--- src/rtl/proc_pkg.sv ---
// Shared fetch-stage types and constants: instruction size, default reset PC
// and the buffered fetch entry carried from the memory response to decode.
package proc_pkg;

  localparam int INST_BYTES   = 4;
  localparam int PC_START_DEF = 128;
  localparam int FE_ADDR_W    = 32;
  localparam int FE_DATA_W    = 32;

  typedef struct packed {
    logic [FE_ADDR_W-1:0] pc;
    logic [FE_DATA_W-1:0] instr;
  } fetch_entry_t;

endpackage

--- src/rtl/proc_fetch_fifo.sv ---
// Prefetch FIFO of fetch entries; registered push, head visible one cycle
// after push (no bypass), flush overrides push and pop.
module proc_fetch_fifo
  import proc_pkg::*;
#(
  parameter int DEPTH = 2,
  parameter int CW    = $clog2(DEPTH + 1)
) (
  input  logic         clk,
  input  logic         rst,
  input  logic         push,
  input  fetch_entry_t push_entry,
  input  logic         pop,
  input  logic         flush,
  output fetch_entry_t head,
  output logic [CW-1:0] count,
  output logic         full,
  output logic         empty
);

  localparam int PW = $clog2(DEPTH);

  fetch_entry_t mem [DEPTH];
  logic [PW-1:0] wr_ptr;
  logic [PW-1:0] rd_ptr;
  logic          do_push;
  logic          do_pop;

  function automatic logic [PW-1:0] ptr_inc(input logic [PW-1:0] p);
    return (p == PW'(DEPTH - 1)) ? '0 : p + PW'(1);
  endfunction

  assign full    = (count == CW'(DEPTH));
  assign empty   = (count == '0);
  assign do_pop  = pop & ~empty;
  assign do_push = push & (~full | do_pop);
  assign head    = mem[rd_ptr];

  always_ff @(posedge clk or posedge rst) begin
    if (rst) begin
      wr_ptr <= '0;
      rd_ptr <= '0;
      count  <= '0;
    end else if (flush) begin
      wr_ptr <= '0;
      rd_ptr <= '0;
      count  <= '0;
    end else begin
      if (do_push) wr_ptr <= ptr_inc(wr_ptr);
      if (do_pop)  rd_ptr <= ptr_inc(rd_ptr);
      count <= count + CW'(do_push) - CW'(do_pop);
    end
  end

  // Storage needs no reset: head is only consumed while count is non-zero.
  always_ff @(posedge clk) begin
    if (do_push && !flush) mem[wr_ptr] <= push_entry;
  end

endmodule

--- src/rtl/proc_fetch_unit.sv ---
// Instruction fetch stage: PC, credit-limited in-order memory requests,
// prefetch buffering to decode and redirect with in-flight response dropping.
module proc_fetch_unit
  import proc_pkg::*;
#(
  parameter int DATA_WIDTH = 32,
  parameter int ADDR_WIDTH = 32,
  parameter int ISA_DPTH   = 64,
  parameter logic [ADDR_WIDTH-1:0] PC_START = ADDR_WIDTH'(PC_START_DEF),
  parameter int FIFO_DEPTH = 2
) (
  input  logic                        clk,
  input  logic                        rst,
  output logic                        o_req_vld,
  output logic [ADDR_WIDTH-1:0]       o_req_addr,
  input  logic                        i_req_rdy,
  input  logic                        i_rsp_vld,
  input  logic [DATA_WIDTH-1:0]       i_rsp_data,
  output logic                        o_ivld,
  output logic [DATA_WIDTH-1:0]       o_instr,
  output logic [ADDR_WIDTH-1:0]       o_pc,
  output logic [$clog2(ISA_DPTH)-1:0] o_opcd,
  input  logic                        i_ird,
  input  logic                        i_redir,
  input  logic [ADDR_WIDTH-1:0]       i_redir_pc,
  output logic                        o_err
);

  localparam int OPW = $clog2(ISA_DPTH);
  localparam int CW  = $clog2(FIFO_DEPTH + 1);
  localparam int TW  = $clog2(FIFO_DEPTH);

  logic [ADDR_WIDTH-1:0] pc_q;
  logic [CW-1:0]         outst_q;
  logic [CW-1:0]         outst_nxt;
  logic [CW-1:0]         drop_q;
  logic [CW-1:0]         fifo_cnt;
  logic [CW:0]           credit_use;
  logic                  err_q;
  logic [ADDR_WIDTH-1:0] trk [FIFO_DEPTH];
  logic [TW-1:0]         trk_wr;
  logic [TW-1:0]         trk_rd;
  fetch_entry_t          head;
  fetch_entry_t          push_entry;
  logic                  fifo_full;
  logic                  fifo_empty;
  logic                  pop_now;
  logic                  req_acc;
  logic                  rsp_ok;
  logic                  push_now;
  logic                  unused_ok;

  function automatic logic [TW-1:0] trk_inc(input logic [TW-1:0] p);
    return (p == TW'(FIFO_DEPTH - 1)) ? '0 : p + TW'(1);
  endfunction

  // A pop this cycle frees a slot, so credit looks through i_ird.
  assign pop_now    = ~fifo_empty & i_ird;
  assign credit_use = {1'b0, outst_q} + {1'b0, fifo_cnt} - (CW+1)'(pop_now);
  assign o_req_vld  = ~rst & (credit_use < (CW+1)'(FIFO_DEPTH));
  assign o_req_addr = pc_q;

  assign req_acc   = o_req_vld & i_req_rdy;
  assign rsp_ok    = i_rsp_vld & (outst_q != '0);
  assign push_now  = rsp_ok & (drop_q == '0) & ~i_redir;
  assign outst_nxt = outst_q + CW'(req_acc) - CW'(rsp_ok);

  assign push_entry.pc    = FE_ADDR_W'(trk[trk_rd]);
  assign push_entry.instr = FE_DATA_W'(i_rsp_data);

  always_ff @(posedge clk or posedge rst) begin
    if (rst) begin
      pc_q    <= PC_START;
      outst_q <= '0;
      drop_q  <= '0;
      err_q   <= 1'b0;
      trk_wr  <= '0;
      trk_rd  <= '0;
    end else begin
      outst_q <= outst_nxt;
      if (i_redir)      pc_q <= {i_redir_pc[ADDR_WIDTH-1:2], 2'b00};
      else if (req_acc) pc_q <= pc_q + ADDR_WIDTH'(INST_BYTES);
      // Everything still in flight after a redirect belongs to the old path.
      if (i_redir)                      drop_q <= outst_nxt;
      else if (rsp_ok && drop_q != '0)  drop_q <= drop_q - CW'(1);
      if (req_acc) trk_wr <= trk_inc(trk_wr);
      if (rsp_ok)  trk_rd <= trk_inc(trk_rd);
      if (i_rsp_vld && outst_q == '0) err_q <= 1'b1;
    end
  end

  always_ff @(posedge clk) begin
    if (req_acc) trk[trk_wr] <= pc_q;
  end

  proc_fetch_fifo #(
    .DEPTH (FIFO_DEPTH),
    .CW    (CW)
  ) u_fifo (
    .clk        (clk),
    .rst        (rst),
    .push       (push_now),
    .push_entry (push_entry),
    .pop        (pop_now & ~i_redir),
    .flush      (i_redir),
    .head       (head),
    .count      (fifo_cnt),
    .full       (fifo_full),
    .empty      (fifo_empty)
  );

  assign o_ivld  = ~fifo_empty;
  assign o_instr = fifo_empty ? '0 : DATA_WIDTH'(head.instr);
  assign o_pc    = fifo_empty ? '0 : ADDR_WIDTH'(head.pc);
  assign o_opcd  = o_instr[OPW-1:0];
  assign o_err   = err_q;

  // Redirect targets are word aligned; occupancy is tracked by count instead.
  assign unused_ok = ^{i_redir_pc[1:0], fifo_full};

endmodule

--- config.mk ---
export PLATFORM = ihp-sg13g2
export DESIGN_NAME = proc_fetch_unit
export DESIGN_NICKNAME = d
export VERILOG_FILES = /design/src/rtl/proc_pkg.sv /design/src/rtl/proc_fetch_fifo.sv /design/src/rtl/proc_fetch_unit.sv
export SDC_FILE = /design/constraint.sdc
export NUM_CORES = 1
export LEC_CHECK = 0
export BUFFER_PORTS_ARGS = -buffer_cell sg13g2_buf_2
export CORE_AREA = 30 30 269 272
export CTS_CLUSTER_DIAMETER = 50
export DETAILED_ROUTE_END_ITERATION = 7
export DIE_AREA = 0 0 299 302
export PLACE_DENSITY = 0.61
export SYNTH_ARGS = -nofsm -noshare
export SYNTH_HDL_FRONTEND = slang
export SYNTH_SLANG_ARGS = --single-unit
--- constraint.sdc ---
create_clock -name clk -period 2.9 [get_ports clk]
set_input_delay 0.58 -clock clk [delete_from_list [all_inputs] [get_ports clk]]
set_output_delay 0.58 -clock clk [all_outputs]
set_load 0.05 [all_outputs]
Yosys cells after proc, flatten, opt, wreduce, memory -nomap -nowiden
Memory sizes are Yosys's and may differ from the RTL's.
Cells that the tools add are included.
{"block": "classes", "n_addsub": 12, "order_cmp": 1, "eq_ne": 1, "muxes": 19, "bitwise_logic": 14, "reduce_logical": 13}
{"operator": "32-bit two-way mux", "count": 4}
{"operator": "32-bit by 3-bit adder with 32-bit output (second input constant)", "count": 1}
{"operator": "1-bit two-way mux", "count": 12}
{"operator": "2-bit nonzero test", "count": 6}
{"operator": "1-bit AND", "count": 9}
{"operator": "2-bit zero test", "count": 3}
{"operator": "2-bit two-way mux", "count": 3}
{"operator": "1-bit adder (second input constant)", "count": 4}
{"operator": "2-bit by 1-bit adder with 2-bit output", "count": 2}
{"operator": "1-bit NOT", "count": 4}
{"operator": "2-bit by 1-bit subtractor with 2-bit output", "count": 2}
{"operator": "2-bit by 2-bit adder with 3-bit output", "count": 1}
{"operator": "1-bit logical AND", "count": 3}
{"operator": "3-bit by 2-bit < comparator with 1-bit output (second input constant)", "count": 1}
{"operator": "3-bit by 1-bit subtractor with 3-bit output", "count": 1}
{"operator": "2-bit equality test (second input constant)", "count": 1}
{"operator": "2-bit by 1-bit subtractor with 2-bit output (second input constant)", "count": 1}
{"operator": "1-bit zero test", "count": 1}
{"operator": "1-bit OR", "count": 1}
{"block": "word_totals", "reg_bits": 43, "ramBits": 192, "in_bits": 70, "out_inout_bits": 105, "elab_cells": 71, "memories": 2}
{"memory": "u_fifo.mem", "depth": 2, "width": 64, "rd": 1, "rd_ports_with_merged_regs": 0, "write_ports": 1, "line_no": "proc_fetch_fifo.sv:23", "text": "fetch_entry_t mem [DEPTH];"}
{"memory": "trk", "depth": 2, "width": 32, "rd": 1, "rd_ports_with_merged_regs": 0, "write_ports": 1, "line_no": "proc_fetch_unit.sv:40", "text": "logic [ADDR_WIDTH-1:0] trk [FIFO_DEPTH];"}

Longest topological paths before layout
Gate-level depths: netlist of the first run.
{"block": "logic_depth", "word_depth": 10, "ltp_mapped": 10}

Cells and area by module
From an unflattened synthesis of the first run, not the netlist that was laid out.
{"block": "unflattened", "hier_cells": 868, "area_unflattened_um2": 19996.5}
{"mod": "proc_fetch_fifo", "instances": 1, "cells_each": 374, "area_each_um2": 10607.0}
{"mod": "proc_fetch_unit", "instances": 1, "cells_each": 494, "area_each_um2": 9389.5}

Least setup slack after synthesis of the first run
No wires, ideal clock.
{"block": "synth_timing", "kind": "register to output", "startpoint": "register u_fifo.count[1]", "endpoint": "output port o_opcd[0]", "arrival_ps": 1216, "required_time_ps": 2320, "slack_ps": 1104, "stages_incl_launch_ff": 7, "cell_sequence": "dfrbpq_1 > buf_4 > nor2_1 > buf_1 > buf_1 > a21oi_1 > buf_1"}
{"block": "synth_via", "elab_chain_len": 2}
{"element": "start: declaration", "line_no": "proc_fetch_fifo.sv:16", "text": "output logic [CW-1:0] count,"}
{"element": "start signal: assignment", "line_no": "proc_fetch_fifo.sv:51", "text": "count <= count + CW'(do_push) - CW'(do_pop);"}
{"element": "2-bit zero test", "line_no": "proc_fetch_fifo.sv:34", "text": "assign empty = (count == '0);"}
{"element": "32-bit two-way mux", "line_no": "proc_fetch_unit.sv:113", "text": "assign o_instr = fifo_empty ? '0 : DATA_WIDTH'(head.instr);"}
{"element": "end: declaration", "line_no": "proc_fetch_unit.sv:22", "text": "output logic [$clog2(ISA_DPTH)-1:0] o_opcd,"}
No other way between the ends.

Worst setup path after layout of the first run
{"block": "layout_timing", "startpoint": "register u_fifo.count[0]", "endpoint": "output port o_instr[16]"}
{"block": "layout_via", "elab_chain_len": 2}
{"element": "2-bit zero test", "line_no": "proc_fetch_fifo.sv:34"}
{"element": "32-bit two-way mux", "line_no": "proc_fetch_unit.sv:113"}
{"element": "end: declaration", "line_no": "proc_fetch_unit.sv:20", "text": "output logic [DATA_WIDTH-1:0] o_instr,"}
No other way between the ends.

==> impl_metrics.toml, run 1 <==
[run_status]
outcome = "completed"

[critical_path]
worstSetupStartpointType = "register"
worstPathCellList = "nor2_1 -> buf_1 -> buf_1 -> buf_1 -> a21oi_1 -> buf_2"
path_common_cell = "buf_1"
worst_setup_path_end_kind = "primary output"
max_stage_delay_ns = 0.38
critical_path_class = "reg -> out"
cp.arrival_ns = 1.74
cp_slowest_cell = "nor2_1"
critPathMaxFanout = 8
crit_required_ns = 2.32

[clock_tree]
clockBufferDepth = 3
postCtsSetupBuffers = 0
cts_sinks = 225
cts_tree = "built"
clk_latency_ns = 0.30
h-tree-depth = 3
post_cts_resized = 0
clkTransAtPathRegs_ns = 0.02
cts_buffers = 46
clockRootBuffer = "buf_8"
cts_hold_buf = 0

[drt]
dr.pass1.iters = 4
route.metal4.wl_um = 264
drc = 0
wl_per_cell_um = 27.93
drt_iter0_drc = 266
wl_metal2_um = 19560
drt-total-wl_um = 38230
vias_per_cell = 5.196
vias = 7114
wl_metal3_um = 18410
ant_nets = 0
routed.top_layer = "Metal4"

[logic_synthesis]
synth_warnings = 1
synth.area.mux_share = 0.1878
syn-cell-area_mm2 = 0.01970
synth_compound_area_frac = 0.05525
yosys.area_share.xor_xnor = 0.02505
synth-simple-area-share = 0.1096
synth_top_area_cell = "dfrbpq_1"
netlist-cell-type-count = 34
postSynthCellCount = 935
yosysMostFrequentCell = "dfrbpq_1"
synth_ff_type = "dfrbpq_1"
synth_area_leaders = "dfrbpq_1 56%, mux2_1 19%, nand2_1 4.3%"
syn_area_per_cell_um2 = 21.07
synth_seq_cells = 225
synth_comb_area_leader = "multiplexers"
ys_seq_area_frac = 0.5594
netlist.area_leader.share = 0.5594
synth_commonest_cells = "225 x dfrbpq_1, 204 x mux2_1, 118 x nand2_1"

[power_and_ir_drop]
netSwitchingFraction = 0.2214
pwr_density_cell_mw_per_mm2 = 500.6
p_leak_nw = 2177
clkPwrFrac = 0.287
peakVddDrop_uv = 4982
comb_power_share = 0.198
p_sw_mw = 2.710
pwr-share-seq = 0.515
p_int_mw = 9.526

[sta]
hold_violations = 0
rsz0062_at_grt = "no"
relSlewSlack = 0.8186
tightest_slew_ns = 0.4549
fmax_ghz = 0.4318
clock-skew-final_ns = 0.006437
fanout_violations = 0
final.min_clock_period_ns = 2.316
fin_tns_setup_ns = 0
drv_slew = 0
period_share = 0.7986
finalSetupViolations = 0

[final_layout]
drive_gt1_frac = 0.1841
nets = 1413
final_cells = 1369
diodes = 0
fin_area_mm2 = 0.02445
fillCellCount = 3379
synthToLayoutAreaGrowth_pct = 24.07

[global_route]
gr-total-overflow = 0
antenna_found_initial = 0
grt_max_degree = 9
grt_pass1_wl_um = 57020
track_usage = 0.05516
grt_pass1_vias = 7944

[die]
core_mm2 = 0.05681
start_util = 0.3468
io_pins = 175
die_width_um = 299
tap_cells = 0
die_area_mm2 = 0.09030
rows = 63
die_y_um = 302

[place]
dpl.hpwl_um = 29790
dp_cells = 1295
gp_congestion = 0.5492
placed_area_mm2 = 0.02212
portBuffers = 168

[job]
timing.max_cap.violations = 0

[min_path]
min-delay-path-class = "reg -> reg"
## worst max-delay path, delay by kind of cell, from the launching register on
kind | cells | cell delay [ns]
simple gates | 1 | 0.38
compound gates | 1 | 0.06
buf+inv | 4 | 0.76
flops | 1 | 0.23
## flip-flops by register name (all words and copies together), names as in the netlist
| name | count |
|---|---|
| u_fifo.mem | 124 |
| trk | 60 |
| o_req_addr | 30 |
| drop_q | 2 |
| outst_q | 2 |
| u_fifo.count | 2 |
| o_err | 1 |
| trk_rd | 1 |
| trk_wr | 1 |
| u_fifo.rd_ptr | 1 |
| u_fifo.wr_ptr | 1 |
## power groups by stage
stage / clock network (mW) / logic, mW / registers (mW)
6_report: 3.52 / 2.42 / 6.30
5_1_grt: 3.70 / 2.67 / 6.40
4_1_cts: 3.57 / 2.47 / 6.31
3_5_place_dp: 0 / 2.45 / 6.35
3_3_place_gp: 0 / 2.42 / 6.32
2_1_floorplan: 0 / 1.96 / 6.24
## kinds of logic (layout without fill, tap and decap cells)
logic type	after synthesis	after routing
flops	225	225
mux	204	204
xor+xnor	34	34
other cells	2	188
simple gates	250	250
buf+inv	101	349
compound gates	119	119
## placed cells by master (no fill, tap or decap)
cell        n
buf_1      86
tielo       4
nand4_1     5
nor2_1      9
buf_2     170
buf_16     42
buf_4       2
inv_1      21
dfrbpq_1  225
o21ai_1    52
nand2b_1   67
a21oi_2     1
mux2_1    204
nor2b_1     3
nor2_2      1
nand2_1   118
xor2_1      7
and4_1      1
nor3_1     13
nor2b_2     2
inv_2      15
or4_1       1
inv_4       1
or2_1       4
nor4_1      5
nor4_2      5
xnor2_1    27
a21oi_1    65
tiehi     184
nand3b_1    1
nand3_1     8
buf_8      12
a21o_1      1
and2_2      1
or3_1       4
and2_1      2
## routing by layer
layer	GRT usage	vias to the layer above
Metal1	-	4001
Metal2	0.1246	3075
Metal3	0.09822	38
Metal4	0	0
Metal5	0	-
## final cells by class
| cell class | instances | area, um^2 | area share |
|---|---|---|---|
| tie cells | 188 | 1364 | 0.05581 |
| multi-input cells | 607 | 7443 | 0.3044 |
| clock buffers | 54 | 2188 | 0.08951 |
| inverters | 17 | 92.53 | 0.003785 |
| repair buffers | 258 | 2195 | 0.08980 |
| flip-flops and latches | 225 | 11020 | 0.4509 |
| clock inverters | 20 | 141.5 | 0.005789 |
## per-stage QoR
step	setup slack [ns]	util	hold WS, ns	power [mW]
detailed placement	0.5959	0.3893	0.2792	8.799
global placement	0.6126	0.3893	0.2719	8.735
global route	0.3336	0.4303	0.2998	12.77
finish	0.5841	0.4303	0.2805	12.24
CTS	0.4826	0.4303	0.2860	12.35
floorplan	1.104	-	0.2626	8.201
## final timing paths
kind / startpoint / end / slack, ns / cells after the start
hold / removal: o_err$_DFFE_PP0P_ / o_err$_DFFE_PP0P_ / 0.28 / 2
setup / recovery: u_fifo.count[0]$_DFF_PP0_ / o_instr[16] / 0.58 / 6
min in group asynchronous: rst / o_req_addr[3]$_DFFE_PP0P_ / 0.62 / 2
setup reg to reg: outst_q[1]$_DFF_PP0_ / u_fifo.mem[1][7]$_DFFE_PP_ / 1.05 / 8
max in group asynchronous: rst / o_req_addr[20]$_DFFE_PP0P_ / 1.77 / 4
hold reg to reg: o_err$_DFFE_PP0P_ / o_err$_DFFE_PP0P_ / 0.28 / 2
Note: power is estimated with default switching activity, not from simulation.
==> run 2, diff against run 1 <==
--- a/config.mk
+++ b/config.mk
@@ -10,7 +10,7 @@
 export CTS_CLUSTER_DIAMETER = 50
 export DETAILED_ROUTE_END_ITERATION = 7
 export DIE_AREA = 0 0 299 302
-export PLACE_DENSITY = 0.61
+export PLACE_DENSITY = 0.63
 export SYNTH_ARGS = -nofsm -noshare
 export SYNTH_HDL_FRONTEND = slang
 export SYNTH_SLANG_ARGS = --single-unit
==> constraint.sdc (replaced) <==
create_clock -name clk -period 1.9 [get_ports clk]
set_input_delay 0.38 -clock clk [delete_from_list [all_inputs] [get_ports clk]]
set_output_delay 0.38 -clock clk [all_outputs]
set_load 0.05 [all_outputs]
==> impl_metrics.toml, run 2 (same netlist as run 1, synthesis figures left out) <==
[critical_path]
cp.arrival_ns = 1.31
cp_slowest_cell = "dfrbpq_1"
crit_required_ns = 1.52
path_common_cell = "buf_2"
worst_setup_path_end_kind = "primary output"
critPathMaxFanout = 8
critPathTopFamily = "buffers and inverters"
worstPathCellList = "nor2_2 -> buf_2 -> buf_1 -> a21oi_1 -> buf_2"
worstSetupStartpointType = "register"
crit_buf_inv = 3
max_stage_delay_ns = 0.23
critical_path_class = "reg -> out"

[sta]
fin_tns_setup_ns = 0
clock-skew-final_ns = 0.008391
hold_violations = 0
period_share = 0.8869
fmax_ghz = 0.5935
fin_hold_ws_ns = 0.2419
tightest_slew_ns = 0.3708
final.min_clock_period_ns = 1.685
relSlewSlack = 0.8521
rsz0062_at_grt = "no"
finalSetupViolations = 0
fanout_violations = 0
drv_slew = 0

[drt]
drt-total-wl_um = 38810
drt_iter0_drc = 270
drc = 0
wl_per_cell_um = 28.02
vias = 7318
dr.pass1.iters = 4
vias_per_cell = 5.284
ant_nets = 0

[clock_tree]
clockRootBuffer = "buf_8"
cts_tree = "built"
h-tree-depth = 3
clkTransAtPathRegs_ns = 0.02
cts_sinks = 225
clk_latency_ns = 0.30
clockBufferDepth = 3
cts_buffers = 46
postCtsSetupBuffers = 0

[final_layout]
drive_gt1_frac = 0.2000
final_common_cell = "dfrbpq_1"
diodes = 0
nets = 1430
top_register = "u_fifo.mem"
final_cell_mix = "224 x dfrbpq_1, 204 x mux2_1, 191 x buf_2"
synthToLayoutAreaGrowth_pct = 25.77
largest_reg_flops = 124
fin_area_mm2 = 0.02478
final_cells = 1385

[die]
core_mm2 = 0.05681
tap_cells = 0
rows = 63
die_area_mm2 = 0.09030
io_pins = 175
die_width_um = 299
die_y_um = 302
start_util = 0.3468

[place]
dp_cells = 1312
portBuffers = 168
gp_congestion = 0.5467
dpl.hpwl_um = 30650
placed_area_mm2 = 0.02237

[power_and_ir_drop]
peakVddDrop_uv = 10460
p_leak_nw = 2182
total_power_mw = 18.94
pwr_density_cell_mw_per_mm2 = 764.1

[global_route]
gr-total-overflow = 0
grt_pass1_vias = 7984
track_usage = 0.05573
grt_max_degree = 9
antenna_found_initial = 0
grt_pass1_wl_um = 57610

[run_status]
outcome = "completed"

[job]
timing.max_cap.violations = 0

[min_path]
min-delay-path-class = "in -> reg"
-- run 2: cell types whose count changed in the layout (fill, tap and decap cells not counted), sizes merged --
| cell | delta |
|---|---|
| buf | +22 |
| inv | -6 |
-- run 2: worst paths after layout --
| kind | start | end | slack (ns) | depth (start not counted) |
|---|---|---|---|---|
| setup reg to reg | o_req_addr[4]$_DFFE_PP0P_ | o_req_addr[28]$_DFFE_PP0P_ | 0.23 | 7 |
| setup / recovery | u_fifo.count[0]$_DFF_PP0_ | o_pc[7] | 0.21 | 5 |
| max in group asynchronous | rst | o_req_addr[13]$_DFFE_PP0P_ | 0.99 | 4 |
| min in group asynchronous | rst | o_req_addr[30]$_DFFE_PP0P_ | 0.48 | 2 |
| hold / removal | i_redir_pc[14] | o_req_addr[14]$_DFFE_PP0P_ | 0.24 | 3 |
| hold reg to reg | trk[1][30]$_DFFE_PP_ | trk[1][30]$_DFFE_PP_ | 0.28 | 2 |
-- run 2: what timing repair did --
| action | CTS | global route |
|---|---|---|
| resized for setup | 1 | 1 |
| hold buffers | 0 | 0 |
| endpoints found under the setup margin | 21 | 23 |
-- run 2: final cells by class --
cell class              instances  area, um^2
multi-input cells             607        7446
repair buffers                275        2448
flip-flops and latches        225       11020
tie cells                     188        1364
clock buffers                  59        2306
fillers                      3285       32030
clock inverters                14       101.6
inverters                      17       92.53
-- run 2: layer usage --
metal	track usage	vias up	wire, um
Metal1	-	4040	-
Metal2	0.1309	3230	20110
Metal3	0.09530	48	18240
Metal4	0	0	454
Metal5	0	-	0
-- run 2: metrics by stage --
step,utilization,setup slack (ns)
2_1_floorplan,-,0.3035
3_3_place_gp,0.3938,0.1421
3_5_place_dp,0.3938,0.1347
4_1_cts,0.4362,0.02995
5_1_grt,0.4362,0.05306
6_report,0.4362,0.2150
-- run 2: worst min-delay path, stage by stage --
cell	delay [ns]
buf_2	0.06
nand2_1	0.03
o21ai_1	0.04
-- run 2: power breakdown --
group          switching (mW)  internal (mW)  total, mW
combinational            1.81           1.95       3.76
clock                    1.66           3.89       5.55
sequential              0.675           8.96       9.63
==> run 3, diff against run 2 <==
--- a/config.mk
+++ b/config.mk
@@ -6,11 +6,11 @@
 export NUM_CORES = 1
 export LEC_CHECK = 0
 export BUFFER_PORTS_ARGS = -buffer_cell sg13g2_buf_2
-export CORE_AREA = 30 30 269 272
+export CORE_AREA = 30 30 253 256
 export CTS_CLUSTER_DIAMETER = 50
 export DETAILED_ROUTE_END_ITERATION = 7
-export DIE_AREA = 0 0 299 302
-export PLACE_DENSITY = 0.63
+export DIE_AREA = 0 0 283 286
+export PLACE_DENSITY = 0.7
 export SYNTH_ARGS = -nofsm -noshare
 export SYNTH_HDL_FRONTEND = slang
 export SYNTH_SLANG_ARGS = --single-unit
==> impl_metrics.toml, run 3 (same netlist as run 1, synthesis figures left out) <==
[critical_path]
r2r_setup_slack_ns = 0.31
critical_path_class = "reg -> out"
cp-startpoint = "u_fifo.rd_ptr$_DFFE_PP0P_"
worst_setup_path_end_kind = "primary output"
reg2regPathDepth = 7
worstSetupStartpointType = "register"
critPathMaxFanout = 7
cp-endpoint = "o_pc[5]"
reg2reg_from = "o_req_addr[3]$_DFFE_PP0P_"
reg2reg_to = "o_req_addr[26]$_DFFE_PP0P_"
crit_required_ns = 1.52
cp.arrival_ns = 1.33

[final_layout]
final_cells = 1385
diodes = 0
fin_area_mm2 = 0.02476
largest_reg_flops = 124
drive_gt1_frac = 0.1942
multi_input_area_mm2 = 0.007443
final_cell_mix = "224 x dfrbpq_1, 204 x mux2_1, 185 x buf_2"
fillCellCount = 2751
final_common_cell = "dfrbpq_1"
utilization = 0.4985
seqCellArea_mm2 = 0.01102
synthToLayoutAreaGrowth_pct = 25.66
top_register = "u_fifo.mem"
nets = 1430

[die]
start_util = 0.3967
rows = 59
tap_cells = 0
die_y_um = 286
die_width_um = 283
die_area_mm2 = 0.08094
io_pins = 175
core_mm2 = 0.04967

[drt]
vias = 7191
route.metal4.wl_um = 174
wl_per_cell_um = 27.04
drc = 0
dr.pass1.iters = 4
drt_iter0_drc = 236
wl_metal3_um = 17760
wl_metal2_um = 19520
ant_nets = 0
vias_per_cell = 5.192
drt-total-wl_um = 37460

[sta]
rsz0062_at_grt = "no"
fanout_violations = 0
period_share = 0.8991
final.min_clock_period_ns = 1.708
finalSetupViolations = 0
clock-skew-final_ns = 0.007358
relSlewSlack = 0.8763
fin_tns_setup_ns = 0
fmax_ghz = 0.5854
setup_slack_ns = 0.1918
drv_slew = 0
fin_hold_ws_ns = 0.2450
hold_violations = 0
tightest_slew_ns = 0.3101

[place]
place_ws_ns = 0.1363
portBuffers = 168
dpl.hpwl_um = 29950
dp_cells = 1313
gp_congestion = 0.5366
placed_area_mm2 = 0.02237

[global_route]
gr-total-overflow = 0
track_usage = 0.06036
grt_pass1_vias = 8017
grt_pass1_wl_um = 56720
grt_max_degree = 9
antenna_found_initial = 0

[power_and_ir_drop]
total_power_mw = 18.84
pwr_density_cell_mw_per_mm2 = 760.9
peakVddDrop_uv = 8322
p_leak_nw = 1731

[min_path]
min-delay-path-class = "in -> reg"

[clock_tree]
cts_sinks = 225
clkTransAtPathRegs_ns = 0.03
clockBufferDepth = 3
cts_tree = "built"
cts_buffers = 45
cts_hold_buf = 0
h-tree-depth = 3
clk_latency_ns = 0.30
clockRootBuffer = "buf_8"

[job]
timing.max_cap.violations = 0

[run_status]
outcome = "completed"
==> run 3: changes by cell type in the layout (fill, tap and decap cells not counted), moves of 2 or more <==
cell | previous run | this run
buf_2 | 191 | 185
buf_1 | 77 | 83
inv_4 | 3 | 1
buf_8 | 23 | 25
==> run 3: repair_timing <==
action,in CTS,in global routing
setup buffers,0,0
gates resized for setup,0,2
setup endpoints to repair,0,21
==> run 3: power breakdown <==
part / internal [mW] / total [mW] / switching [mW]
Combinational: 1.94 / 3.74 / 1.80
Sequential: 8.96 / 9.62 / 0.666
Clock: 3.87 / 5.48 / 1.60
==> run 3: critical path, stage by stage, from the launching register on <==
cell and delay (ns):
dfrbpq_2 0.26, buf_1 0.17, buf_1 0.16, buf_1 0.13, nand2b_1 0.09, a21oi_1 0.07, buf_2 0.16
==> run 3: final cells by class <==
cell class                 instances  area share
inverter                          17    0.003737
multi-input combinational        607      0.3006
clock inverter                    12    0.003151
sequential                       225      0.4452
clock buffer                      60     0.09321
timing repair buffer             276     0.09900
tie                              188     0.05510
==> run 3: layer usage <==
metal   vias to the layer above  global-route usage  part of all wire
Metal3                       28              0.1041              0.47
Metal1                     4043                   -                 -
Metal5                        -                   0                 0
Metal4                        0                   0            0.0046
Metal2                     3120              0.1410              0.52
==> run 3: worst min path at each step <==
stage,startpoint,endpoint,slack [ns],depth (start not counted)
after global placement,trk[1][5]$_DFFE_PP_,trk[1][5]$_DFFE_PP_,0.27,2
after floorplan,trk[1][15]$_DFFE_PP_,trk[1][15]$_DFFE_PP_,0.26,2
after global routing,i_redir_pc[22],o_req_addr[22]$_DFFE_PP0P_,0.21,3
final,i_redir_pc[2],o_req_addr[2]$_DFFE_PP0P_,0.24,3
after CTS,i_redir_pc[2],o_req_addr[2]$_DFFE_PP0P_,0.21,3
after detailed placement,trk[1][2]$_DFFE_PP_,trk[1][2]$_DFFE_PP_,0.28,2
